[config.mk]
export PLATFORM = ihp-sg13g2
export DESIGN_NAME = tick_ctrl
export DESIGN_NICKNAME = d
export VERILOG_FILES = /design/src/rtl/tick_ctrl.sv
export SDC_FILE = /design/constraint.sdc
export NUM_CORES = 1
export LEC_CHECK = 0
export BUFFER_PORTS_ARGS = -buffer_cell sg13g2_buf_2
export CAP_MARGIN = 40
export CORE_MARGIN = 18
export CORE_UTILIZATION = 25
export DETAILED_ROUTE_END_ITERATION = 10
export PLACE_DENSITY = 0.39
export SKIP_LAST_GASP = 1
export SLEW_MARGIN = 40
export SYNTH_ARGS = -nofsm -noshare
export SYNTH_HDL_FRONTEND = slang
export SYNTH_SLANG_ARGS = --single-unit
[constraint.sdc]
create_clock -name clk -period 2.3 [get_ports clk]
set_clock_uncertainty 0.2 [all_clocks]
set_input_delay 0 -clock clk [delete_from_list [all_inputs] [get_ports clk]]
set_output_delay 0 -clock clk [all_outputs]
set_load 0.05 [all_outputs]
[src/rtl/tick_ctrl.sv]
// rtl/tick_ctrl.sv - debounced run/pause controller with programmable tick generator
module tick_ctrl #(
    parameter int               CNT_W          = 26,
    parameter logic [CNT_W-1:0] DEFAULT_PERIOD = 26'd50000000,
    parameter int               DEB_W          = 20,
    parameter int               DEB_MAX        = 1000000
) (
    input  logic             clk,
    input  logic             rst,
    input  logic             btn_i,
    input  logic [CNT_W-1:0] period_i,
    input  logic             load_i,
    output logic             tick_o,
    output logic             run_o,
    output logic [CNT_W-1:0] cnt_o
);

    // Last debounce count before a differing level is accepted.
    localparam logic [DEB_W-1:0] DEB_LAST = DEB_W'(DEB_MAX - 1);

    typedef enum logic [1:0] {
        ST_IDLE   = 2'd0,
        ST_RUN    = 2'd1,
        ST_PAUSED = 2'd2
    } state_t;

    logic             btn_meta;
    logic             btn_s;
    logic             deb_lvl;
    logic             deb_d;
    logic [DEB_W-1:0] deb_cnt;
    logic             press;

    logic [CNT_W-1:0] period_reg;
    state_t           state;
    state_t           state_n;
    logic [CNT_W-1:0] cnt;
    logic [CNT_W-1:0] cnt_n;
    logic             tick_n;

    // Two-flop synchronizer bringing the raw button into the clk domain.
    always_ff @(posedge clk or negedge rst) begin
        if (!rst) begin
            btn_meta <= 1'b0;
            btn_s    <= 1'b0;
        end else begin
            btn_meta <= btn_i;
            btn_s    <= btn_meta;
        end
    end

    // Accept a new button level only after it differs for DEB_MAX consecutive cycles.
    always_ff @(posedge clk or negedge rst) begin
        if (!rst) begin
            deb_lvl <= 1'b0;
            deb_cnt <= '0;
        end else if (btn_s == deb_lvl) begin
            deb_cnt <= '0;
        end else if (deb_cnt == DEB_LAST) begin
            deb_lvl <= btn_s;
            deb_cnt <= '0;
        end else begin
            deb_cnt <= deb_cnt + DEB_W'(1);
        end
    end

    // Delayed debounced level for rising-edge detection.
    always_ff @(posedge clk or negedge rst) begin
        if (!rst) begin
            deb_d <= 1'b0;
        end else begin
            deb_d <= deb_lvl;
        end
    end

    // One-cycle press event on the debounced rising edge; release is ignored.
    assign press = deb_lvl & ~deb_d;

    // Period register, reloadable in any state.
    always_ff @(posedge clk or negedge rst) begin
        if (!rst) begin
            period_reg <= DEFAULT_PERIOD;
        end else if (load_i) begin
            period_reg <= period_i;
        end
    end

    // Next-state, counter and tick decode; a load overrides any press.
    always_comb begin
        state_n = state;
        cnt_n   = cnt;
        tick_n  = (state == ST_RUN) && (cnt == period_reg) && !load_i;
        if (load_i) begin
            state_n = ST_IDLE;
            cnt_n   = '0;
        end else begin
            unique case (state)
                ST_IDLE: begin
                    cnt_n = '0;
                    if (press) begin
                        state_n = ST_RUN;
                    end
                end
                ST_RUN: begin
                    // Terminal count still wraps even when a press pauses us.
                    if (cnt == period_reg) begin
                        cnt_n = '0;
                    end else begin
                        cnt_n = cnt + CNT_W'(1);
                    end
                    if (press) begin
                        state_n = ST_PAUSED;
                    end
                end
                ST_PAUSED: begin
                    if (press) begin
                        state_n = ST_RUN;
                    end
                end
                default: begin
                    state_n = ST_IDLE;
                    cnt_n   = '0;
                end
            endcase
        end
    end

    // State, counter and registered outputs; run_o tracks the state it is loaded with.
    always_ff @(posedge clk or negedge rst) begin
        if (!rst) begin
            state  <= ST_IDLE;
            cnt    <= '0;
            tick_o <= 1'b0;
            run_o  <= 1'b0;
        end else begin
            state  <= state_n;
            cnt    <= cnt_n;
            tick_o <= tick_n;
            run_o  <= (state_n == ST_RUN);
        end
    end

    assign cnt_o = cnt;

endmodule

* Word level (Yosys, flattened, before mapping)
Index checks and enable logic that the tools add are counted.
** Word-level totals
- Register bits :: 80
- Input bits :: 30
** Operators by class
- Bitwise operators :: 3
- $add $sub $neg :: 2
- Muxes and demuxes :: 9
- Eq/ne operators :: 7
- Reductions and logical operators :: 6
** Operators with widths (number)
- 2-to-1 mux 26 bit :: 2
- one-hot mux 26 bit (2 select lines) :: 1
- 2-to-1 mux 20 bit :: 2
- adder 26 x 1 -> 26 bit, second input constant :: 1
- equality test 26 bit :: 1
- adder 20 x 1 -> 20 bit, second input constant :: 1
- equality test 20 bit, second input constant :: 1
- 2-to-1 mux 2 bit :: 3
- equality test 2 x 1 -> 1 bit, second input constant :: 2
- one-hot mux 2 bit (2 select lines) :: 1
- equality test 2 bit, second input constant :: 1
- logical AND 1 bit :: 2
- zero test 2 bit :: 1
- inequality test 2 bit, second input constant :: 1
- NOT 1 bit :: 2
- AND reduction 2 bit :: 1
- OR reduction 2 bit :: 1
- AND 1 bit :: 1
- equality test 1 bit :: 1
- zero test 1 bit :: 1

* Logic depth before layout (Yosys ltp)
Gate-level depths: netlist (run 1).
- Depth in word-level cells :: 6
- Depth in mapped cells :: 9
- Depth with buffers taken out :: 6

* Worst setup path before layout (run 1)
Ideal clock, no wire load.
- Path kind :: register to register
- Start point :: register cnt[0], in the netlist cnt_o[0]
- End point :: register cnt[24], in the netlist cnt_o[24]
- Setup time :: 128 ps
- Path slack :: 469 ps
- Buffers on the path :: 2
- Period minus slack after synthesis :: 1831 ps
- Stages on the path, launching flop included :: 9
- Data required time :: 1972 ps
- Arrival :: 1503 ps
- Cell sequence :: dfrbpq_1 > buf_8 > and4_1 > buf_8 > nand4_1 > nor4_2 > nand4_1 > nand3b_1 > o21ai_1
** On the way
- Cells in the longest elaborated chain, start to end :: 4
- Elaborated cells between the ends (all ways) :: 5
- Those cells by class :: add/sub (1); eq/ne (1); mux (3)
** Ends and longest elaborated chain
- start: declaration :: RTL line 37 : logic [CNT_W-1:0] cnt;
- start signal: assignment :: RTL line 137 : cnt <= cnt_n;
- adder 26 x 1 -> 26 bit / equality test 26 bit (equally long branches) :: RTL line 109, 106
- 2-to-1 mux 26 bit * :: RTL line 106 : if (cnt == period_reg) begin
- one-hot mux 26 bit (2 select lines) * :: RTL line 97 : unique case (state)
- 2-to-1 mux 26 bit * :: RTL line 93 : if (load_i) begin
Every way passes the cells marked *; elsewhere a longest branch is shown, timed or not.
A chain may end at the register's enable or synchronous reset.

* Worst setup path after layout (run 1)
- Start point :: register cnt[2], in the netlist cnt_o[2]
- End point :: register cnt[24], in the netlist cnt_o[24]
The elaborated chain is that of the path after synthesis.

==> results of run 1 <==
[report_power, final]
group          switching, mW  internal, mW
Combinational         0.0608        0.0991
Clock                  0.455          1.04
Sequential            0.0236          1.90
Total                  0.540          3.04
[final cells by class]
cell class                 count  area, um2  share of cell area
sequential                    79       3870               0.421
timing repair buffer         137       1500               0.163
multi-input combinational    274       2930               0.319
clock buffer                  17        749              0.0816
clock inverter                 1       5.44            0.000592
inverter                      25        136              0.0148
[cells by family (layout without fill, tap and decap cells)]
logic type,after synthesis,count (layout),share of synthesized area
AOI/OAI and AO/OA,54,54,0.0705
and+or+nand+nor,154,154,0.198
DFF,79,79,0.545
xor gates and xnor gates,49,49,0.100
muxes,17,17,0.0437
buffers and inverters,42,180,0.0424
[layer usage]
metal | vias to the layer above | global-route usage | wire length, um
Metal4 | 2 | 0 | 44
Metal1 | 1683 | - | -
Metal3 | 20 | 0.0809 | 6660
Metal2 | 1414 | 0.130 | 8480
Metal5 | - | 0 | 14
[repair_timing]
item | 4_1_cts | 5_1_grt
hold buffers | 44 | 0
endpoints found under the hold margin | 44 | 0
gates resized for setup | 0 | 0
[cell usage after synthesis]
master     n
a21o_1     1
a21oi_1   33
a22oi_1    4
and2_1     5
and3_1     1
and4_1     3
buf_1     13
buf_2      1
buf_4      1
buf_8      2
dfrbpq_1  79
inv_1     25
mux2_1    16
mux2_2     1
nand2_1   26
nand2b_1   3
nand3_1   19
nand3b_1   7
nand4_1   21
nor2_1    43
nor2b_1    9
nor3_1     5
nor4_1     4
nor4_2     3
o21ai_1   16
or2_1      3
or2_2      1
or4_1      1
xnor2_1   29
xor2_1    20
[critical path: cells and delay by family, from the launching register on]
family / cells / cell delay [ns]
simple gates: 5 / 1.33
flops: 1 / 0.27
compound gates: 1 / 0.05
[final timing paths]
kind | startpoint | endpoint | cells after the start
min in group asynchronous | rst | state[0]$_DFF_PN0_ | 2
hold reg to reg | deb_lvl$_DFFE_PN0P_ | deb_d$_DFF_PN0_ | 0
setup / recovery | cnt_o[2]$_DFFE_PN0P_ | cnt_o[24]$_DFFE_PN0P_ | 6
setup reg to reg | cnt_o[2]$_DFFE_PN0P_ | cnt_o[24]$_DFFE_PN0P_ | 6
max in group asynchronous | rst | cnt_o[1]$_DFFE_PN0P_ | 4
hold / removal | period_i[19] | period_reg[19]$_DFFE_PN1P_ | 3
[placed cells by master, fill, tap and decap left out]
cell,synthesis,layout
buf_8,2,1
o21ai_1,16,16
nand4_1,21,21
xnor2_1,29,29
a22oi_1,4,4
a21o_1,1,1
nand3b_1,7,7
buf_2,1,57
and4_1,3,3
mux2_1,16,16
mux2_2,1,1
buf_1,13,36
or4_1,1,1
or2_2,1,1
nor3_1,5,5
nor4_1,4,4
xor2_1,20,20
inv_1,25,26
or2_1,3,3
and3_1,1,1
nand2b_1,3,3
dfrbpq_1,79,79
a21oi_1,33,33
nor4_2,3,3
nor2_1,43,43
nand3_1,19,19
nand2_1,26,26
and2_1,5,5
nor2b_1,9,9
buf_16,0,16
dlygate4sd3_1,0,44
[metrics by stage]
| step | setup WS [ns] | total power, mW |
|---|---|---|
| 3_3_place_gp | 0.393 | 2.05 |
| 5_1_grt | 0.129 | 3.69 |
| 2_1_floorplan | 0.469 | 1.99 |
| 6_report | 0.340 | 3.58 |
| 3_5_place_dp | 0.332 | 2.05 |
| 4_1_cts | 0.333 | 3.62 |
==> results.yml, run 1 <==
setup_path:
  critPathKind: "reg -> reg"
  cp-start-kind: "register"
  path_common_cell: "nand4_1"
  end_kind: "register"
  worstPathMaxFanout: 7
  critical_path.slowest_cell: "nand4_1"
  rrSetupSlack_ns: 0.34
  crit_chain: "and4_1 > nand4_1 > nor4_2 > nand4_1 > nand3b_1 > o21ai_1"
  crit_required_ns: 2.27
  arrival_ns: 1.93
  slowest_delay_ns: 0.39
timing:
  rsz0062_at_grt: "no"
  holdWs_ns: 0.00891
  max_freq_ghz: 0.510
  setup_viol: 0
  drv_fanout: 1
  slew_headroom: 0.771
  slew_violations: 0
  finalHoldViolCount: 0
  finalCriticalPeriod_ns: 1.96
  worst_pin_slew_ns: 0.574
  finalCritPeriodShare: 0.852
  setup_tns_ns: 0
cells_and_area:
  drive_gt1_frac: 0.148
  final_util: 0.329
  nets: 564
  final_cell_area_um2: 9190
  final_cells: 533
  area_delta_synth_final_pct: 29.4
  num_antenna_cells: 0
  n_fill_cell: 1830
cts:
  clockBufferDepth: 2
  cts_setup_buffers: 0
  cts_tree: "built"
  clk_pin_slew_ns: 0.03
  clock_latency_ns: 0.30
  cts_root_buffer: "buf_8"
  cts_buffers: 17
  htreeDepth: 4
  clock_sinks: 79
routing:
  ant_nets: 0
  drtIter0Drc: 143
  wl_per_cell_um: 28.5
  viasPerCell: 5.85
  routed_wl_um: 15200
  vias: 3119
  drc: 0
  firstDrtPassIters: 4
power:
  peakVddDrop_mv: 8.91
  p_leak_nw: 1230
  power_density_nw_per_um2: 389
synthesis:
  syn_area_um2: 7100
  yosysWarnings: 1
  synth_cells: 395
  synth_top_area_share: 0.545
  yosysTopAreaCell: "dfrbpq_1"
  ys_types: 30
  synth.avg_cell_area_um2: 18.0
  yosysSeqAreaShare: 0.545
  ys_seq_elements: 79
  yosys-top-cells-area: "dfrbpq_1 (54%), xnor2_1 (5.9%), nor2_1 (4.4%), a21oi_1 (4.2%), mux2_1 (4.1%)"
  synth_fp_nets: 425
placed_design:
  placed_cells: 471
  place_area_um2: 7710
  io_buffer_count: 57
  gp_congestion: 0.464
  dp_hpwl_um: 11500
grt:
  grtUsageTotal: 0.0513
  grt_first_pass_wirelength_um: 23600
  overflow: 0
  antenna_found_initial: 0
  grt_start_max_net_pins: 17
  grt_pass1_vias: 3355
die:
  die_w_um: 205
  die_height_um: 205
  rows: 44
  coreArea_um2: 27900
  ioPinCount: 58
  taps: 0
  initial_utilization: 0.254
  die_area_um2: 41800
run_status:
  violations: "fanout limit"
  status: "finished with violations"
min_path:
  hp-class: "in -> reg"
run:
  max-cap-violations: 0
Power figures use the tool's default switching activity.
==> inputs of run 2 (changes only) <==
==> constraint.sdc (replaced) <==
create_clock -name clk -period 1.9 [get_ports clk]
set_clock_uncertainty 0.2 [all_clocks]
set_input_delay 0 -clock clk [delete_from_list [all_inputs] [get_ports clk]]
set_output_delay 0 -clock clk [all_outputs]
set_load 0.05 [all_outputs]
==> results.yml, run 2 (synthesized netlist as in run 1, its figures left out) <==
run_status:
  status: "finished with violations"
  violations: "fanout limit"
routing:
  drtIter0Drc: 171
  routed_wl_um: 15400
  firstDrtPassIters: 6
  vias: 3210
  wl_per_cell_um: 28.1
  ant_nets: 0
  viasPerCell: 5.84
  drc: 0
grt:
  grt_pass1_vias: 3461
  grt_start_max_net_pins: 17
  overflow: 0
  grt_first_pass_wirelength_um: 24000
  grtUsageTotal: 0.0521
  antenna_found_initial: 0
die:
  initial_utilization: 0.254
  die_height_um: 205
  die_w_um: 205
  rows: 44
  coreArea_um2: 27900
  taps: 0
  die_area_um2: 41800
  ioPinCount: 58
setup_path:
  arrival_ns: 1.68
  slowest_delay_ns: 0.26
  crit_required_ns: 1.86
  cp-start-kind: "register"
  rrSetupSlack_ns: 0.18
  critPathKind: "reg -> reg"
  end_kind: "register"
  worstPathMaxFanout: 6
  critical_path.slowest_cell: "nor4_2"
  crit_chain: "and3_1 > nand4_1 > buf_1 > nor4_2 > nand4_1 > nand3b_1 > o21ai_1"
  path_common_cell: "nand4_1"
  rr_startpoint: "cnt_o[7]$_DFFE_PN0P_"
  cp-startpoint: "cnt_o[7]$_DFFE_PN0P_"
power:
  peakVddDrop_mv: 9.00
  power_density_nw_per_um2: 464
  p_leak_nw: 1220
timing:
  drv_fanout: 1
  slew_violations: 0
  slew_headroom: 0.795
  worst_pin_slew_ns: 0.514
  setup_viol: 0
  layout_setup_ws_ns: 0.182
  rsz0062_at_grt: "no"
  finalCritPeriodShare: 0.904
  finalCriticalPeriod_ns: 1.72
  setup_tns_ns: 0
  finalHoldViolCount: 0
  max_freq_ghz: 0.582
placed_design:
  preCtsSetupSlack_ns: 0.170
  gp_congestion: 0.463
  dp_hpwl_um: 11700
  io_buffer_count: 57
  placed_cells: 481
cts:
  clockBufferDepth: 2
  clk_pin_slew_ns: 0.03
  htreeDepth: 4
  clock_sinks: 79
  cts_root_buffer: "buf_8"
  clock_latency_ns: 0.30
  cts_buffers: 17
  cts_tree: "built"
cells_and_area:
  area_delta_synth_final_pct: 32.2
  layout_common_cells: "dfrbpq_1 (79), buf_2 (58), dlygate4sd3_1 (51)"
  drive_gt1_frac: 0.147
  num_antenna_cells: 0
  final_common_cell: "dfrbpq_1"
  nets: 581
  final_cells: 550
run:
  max-cap-violations: 0
min_path:
  hp-start: "period_i[21]"
  hp-class: "in -> reg"
==> run 2: worst max-delay path, delay by kind of cell, from the launching register on <==
family / cells / cell delay (ns)
AO/OA/AOI/OAI: 1 / 0.06
buffers and inverters: 1 / 0.17
AND/OR/NAND/NOR: 5 / 0.89
flip-flops: 1 / 0.25
==> run 2: per-layer routing <==
layer	vias up	routed length, um	track usage
Metal3	21	6990	0.0842
Metal4	0	103	0
Metal5	-	0	0
Metal2	1465	8340	0.129
Metal1	1724	-	-
==> run 2: path summary, 6_finish.rpt <==
kind,end,cells past startpoint
max,cnt_o[24]$_DFFE_PN0P_,7
max in group asynchronous,cnt_o[8]$_DFFE_PN0P_,4
min reg2reg,deb_d$_DFF_PN0_,0
min in group asynchronous,cnt_o[21]$_DFFE_PN0P_,2
min,period_reg[21]$_DFFE_PN1P_,3
max reg2reg,cnt_o[24]$_DFFE_PN0P_,7
==> run 2: repair_timing <==
item | CTS | global route
hold buffers | 51 | 0
setup endpoints to repair | 0 | 6
gates resized for setup | 0 | 1
setup buffers | 0 | 0
hold endpoints to repair | 45 | 0
==> run 2: area by class of cell <==
class                           count  area [um2]
Fill cell                        1817       18600
Inverter                           25         136
Multi-Input combinational cell    274        2940
Sequential cell                    79        3870
Clock buffer                       17         749
Clock inverter                      1        5.44
Timing Repair Buffer              154        1690
==> run 2: power by group <==
group          switching [mW]  internal (mW)  total (mW)
registers              0.0297           2.30        2.33
clock network           0.554           1.26        1.82
logic                  0.0764          0.135       0.211
total                   0.660           3.69        4.35
==> run 2: per-stage QoR <==
step | utilization | hold WS [ns] | total power, mW | cell area [um2]
after floorplan | - | -0.168 | 2.40 | 7100
after global placement | 0.279 | -0.107 | 2.48 | 7790
after detailed placement | 0.279 | -0.106 | 2.48 | 7790
after CTS | 0.336 | 0.00564 | 4.39 | 9380
after global routing | 0.336 | 0.00330 | 4.48 | 9390
final | 0.336 | 0.0122 | 4.35 | 9390
==> inputs of run 3 (changes only) <==
==> constraint.sdc (replaced) <==
create_clock -name clk -period 2.1 [get_ports clk]
set_clock_uncertainty 0.2 [all_clocks]
set_input_delay 0 -clock clk [delete_from_list [all_inputs] [get_ports clk]]
set_output_delay 0 -clock clk [all_outputs]
set_load 0.05 [all_outputs]
==> results.yml, run 3 (synthesized netlist as in run 1, its figures left out) <==
routing:
  firstDrtPassIters: 4
  routed.top_layer: "Metal4"
  ant_nets: 0
  wl_metal2_um: 8450
  viasPerCell: 5.81
  wl_metal3_um: 6950
  wl_per_cell_um: 28.6
  wl_metal4_um: 123
  vias: 3149
  routed_wl_um: 15500
  drc: 0
  drtIter0Drc: 125
cts:
  cts_root_buffer: "buf_8"
  clk_pin_slew_ns: 0.03
  post_cts_resized: 0
  clock_latency_ns: 0.30
  htreeDepth: 4
  cts_buffers: 17
  clock_sinks: 79
  clockBufferDepth: 2
  cts_tree: "built"
setup_path:
  path_delay_family: "simple AND/OR/NAND/NOR gates"
  path_common_cell: "buf_1"
  arrival_ns: 1.81
  critical_path_buf_inv_count: 2
  crit_required_ns: 2.08
  crit_chain: "xor2_1 > nand4_1 > nor4_1 > a21oi_1 > buf_1 > buf_1 > nor2b_1 > a21o_1"
  cp-start-kind: "register"
  critPathKind: "reg -> reg"
  worstPathMaxFanout: 8
  critical_path.slowest_cell: "dfrbpq_1"
  slowest_delay_ns: 0.27
  end_kind: "register"
cells_and_area:
  drive_gt1_frac: 0.148
  final_common_cell: "dfrbpq_1"
  final_cells: 542
  layout_common_cells: "dfrbpq_1 (79), buf_2 (58), dlygate4sd3_1 (47)"
  area_delta_synth_final_pct: 30.7
  num_antenna_cells: 0
  nets: 573
timing:
  finalCritPeriodShare: 0.867
  slew_violations: 0
  finalCriticalPeriod_ns: 1.82
  finalHoldViolCount: 0
  slew_headroom: 0.856
  drv_fanout: 1
  setup_viol: 0
  rsz0062_at_grt: "no"
  worst_pin_slew_ns: 0.361
  max_freq_ghz: 0.549
  setup_tns_ns: 0
placed_design:
  io_buffer_count: 57
  dp_hpwl_um: 11800
  gp_congestion: 0.464
  placed_cells: 477
power:
  peakVddDrop_mv: 8.38
  power_density_nw_per_um2: 423
  p_leak_nw: 1230
die:
  rows: 44
  coreArea_um2: 27900
  die_area_um2: 41800
  die_height_um: 205
  die_w_um: 205
  ioPinCount: 58
  taps: 0
  initial_utilization: 0.254
run_status:
  violations: "fanout limit"
  status: "finished with violations"
grt:
  grt_pass1_vias: 3409
  antenna_found_initial: 0
  grtUsageTotal: 0.0522
  grt_first_pass_wirelength_um: 23900
  grt_start_max_net_pins: 17
  overflow: 0
min_path:
  hp-class: "in -> reg"
run:
  max-cap-violations: 0
[run 3: path summary, 6_finish.rpt]
check	start	end	slack, ns	cells past startpoint
worst max-delay path	cnt_o[21]$_DFFE_PN0P_	cnt_o[11]$_DFFE_PN0P_	0.28	8
worst min-delay path	period_i[21]	period_reg[21]$_DFFE_PN1P_	0.01	3
worst max register to register	cnt_o[21]$_DFFE_PN0P_	cnt_o[11]$_DFFE_PN0P_	0.28	8
worst min register to register	deb_lvl$_DFFE_PN0P_	deb_d$_DFF_PN0_	0.03	0
max in group asynchronous	rst	deb_cnt[10]$_DFF_PN0_	1.03	4
min in group asynchronous	rst	period_reg[13]$_DFFE_PN1P_	0.09	2
[run 3: cell type report]
cell class	count	area, um2
clock buffers	17	749
repair buffers	146	1590
clock inverters	1	5.44
flip-flops and latches	79	3870
inverters	25	136
multi-input cells	274	2930
fillers	1799	18700
[run 3: power by group]
group / total [mW] / internal (mW) / switching (mW)
registers: 2.11 / 2.08 / 0.0276
logic: 0.181 / 0.114 / 0.0674
clock network: 1.64 / 1.14 / 0.501
[run 3: worst register-to-register path: stages, from the launching register on]
cell,delay [ns]
dfrbpq_1,0.27
xor2_1,0.14
nand4_1,0.18
nor4_1,0.24
a21oi_1,0.15
buf_1,0.18
buf_1,0.15
nor2b_1,0.09
a21o_1,0.10
[run 3: metal layers]
| layer | vias to the layer above | track usage |
|---|---|---|
| Metal5 | - | 0 |
| Metal4 | 0 | 0 |
| Metal3 | 21 | 0.0837 |
| Metal1 | 1707 | - |
| Metal2 | 1421 | 0.130 |
[run 3: repair_timing]
action / CTS / global route
endpoints found under the hold margin: 48 / 0
hold buffers: 47 / 0
setup buffers: 0 / 0
[run 3: per-stage QoR]
| stage | utilization | total power, mW | hold WS [ns] | instance area [um2] | setup WS, ns |
|---|---|---|---|---|---|
| after CTS | 0.332 | 3.97 | 0.00117 | 9280 | 0.287 |
| after floorplan | - | 2.17 | -0.168 | 7100 | 0.269 |
| after global placement | 0.278 | 2.25 | -0.108 | 7760 | 0.298 |
| after detailed placement | 0.278 | 2.25 | -0.106 | 7760 | 0.296 |
| final | 0.332 | 3.93 | 0.0118 | 9280 | 0.279 |
| after global routing | 0.332 | 4.05 | 0.00784 | 9280 | 0.161 |
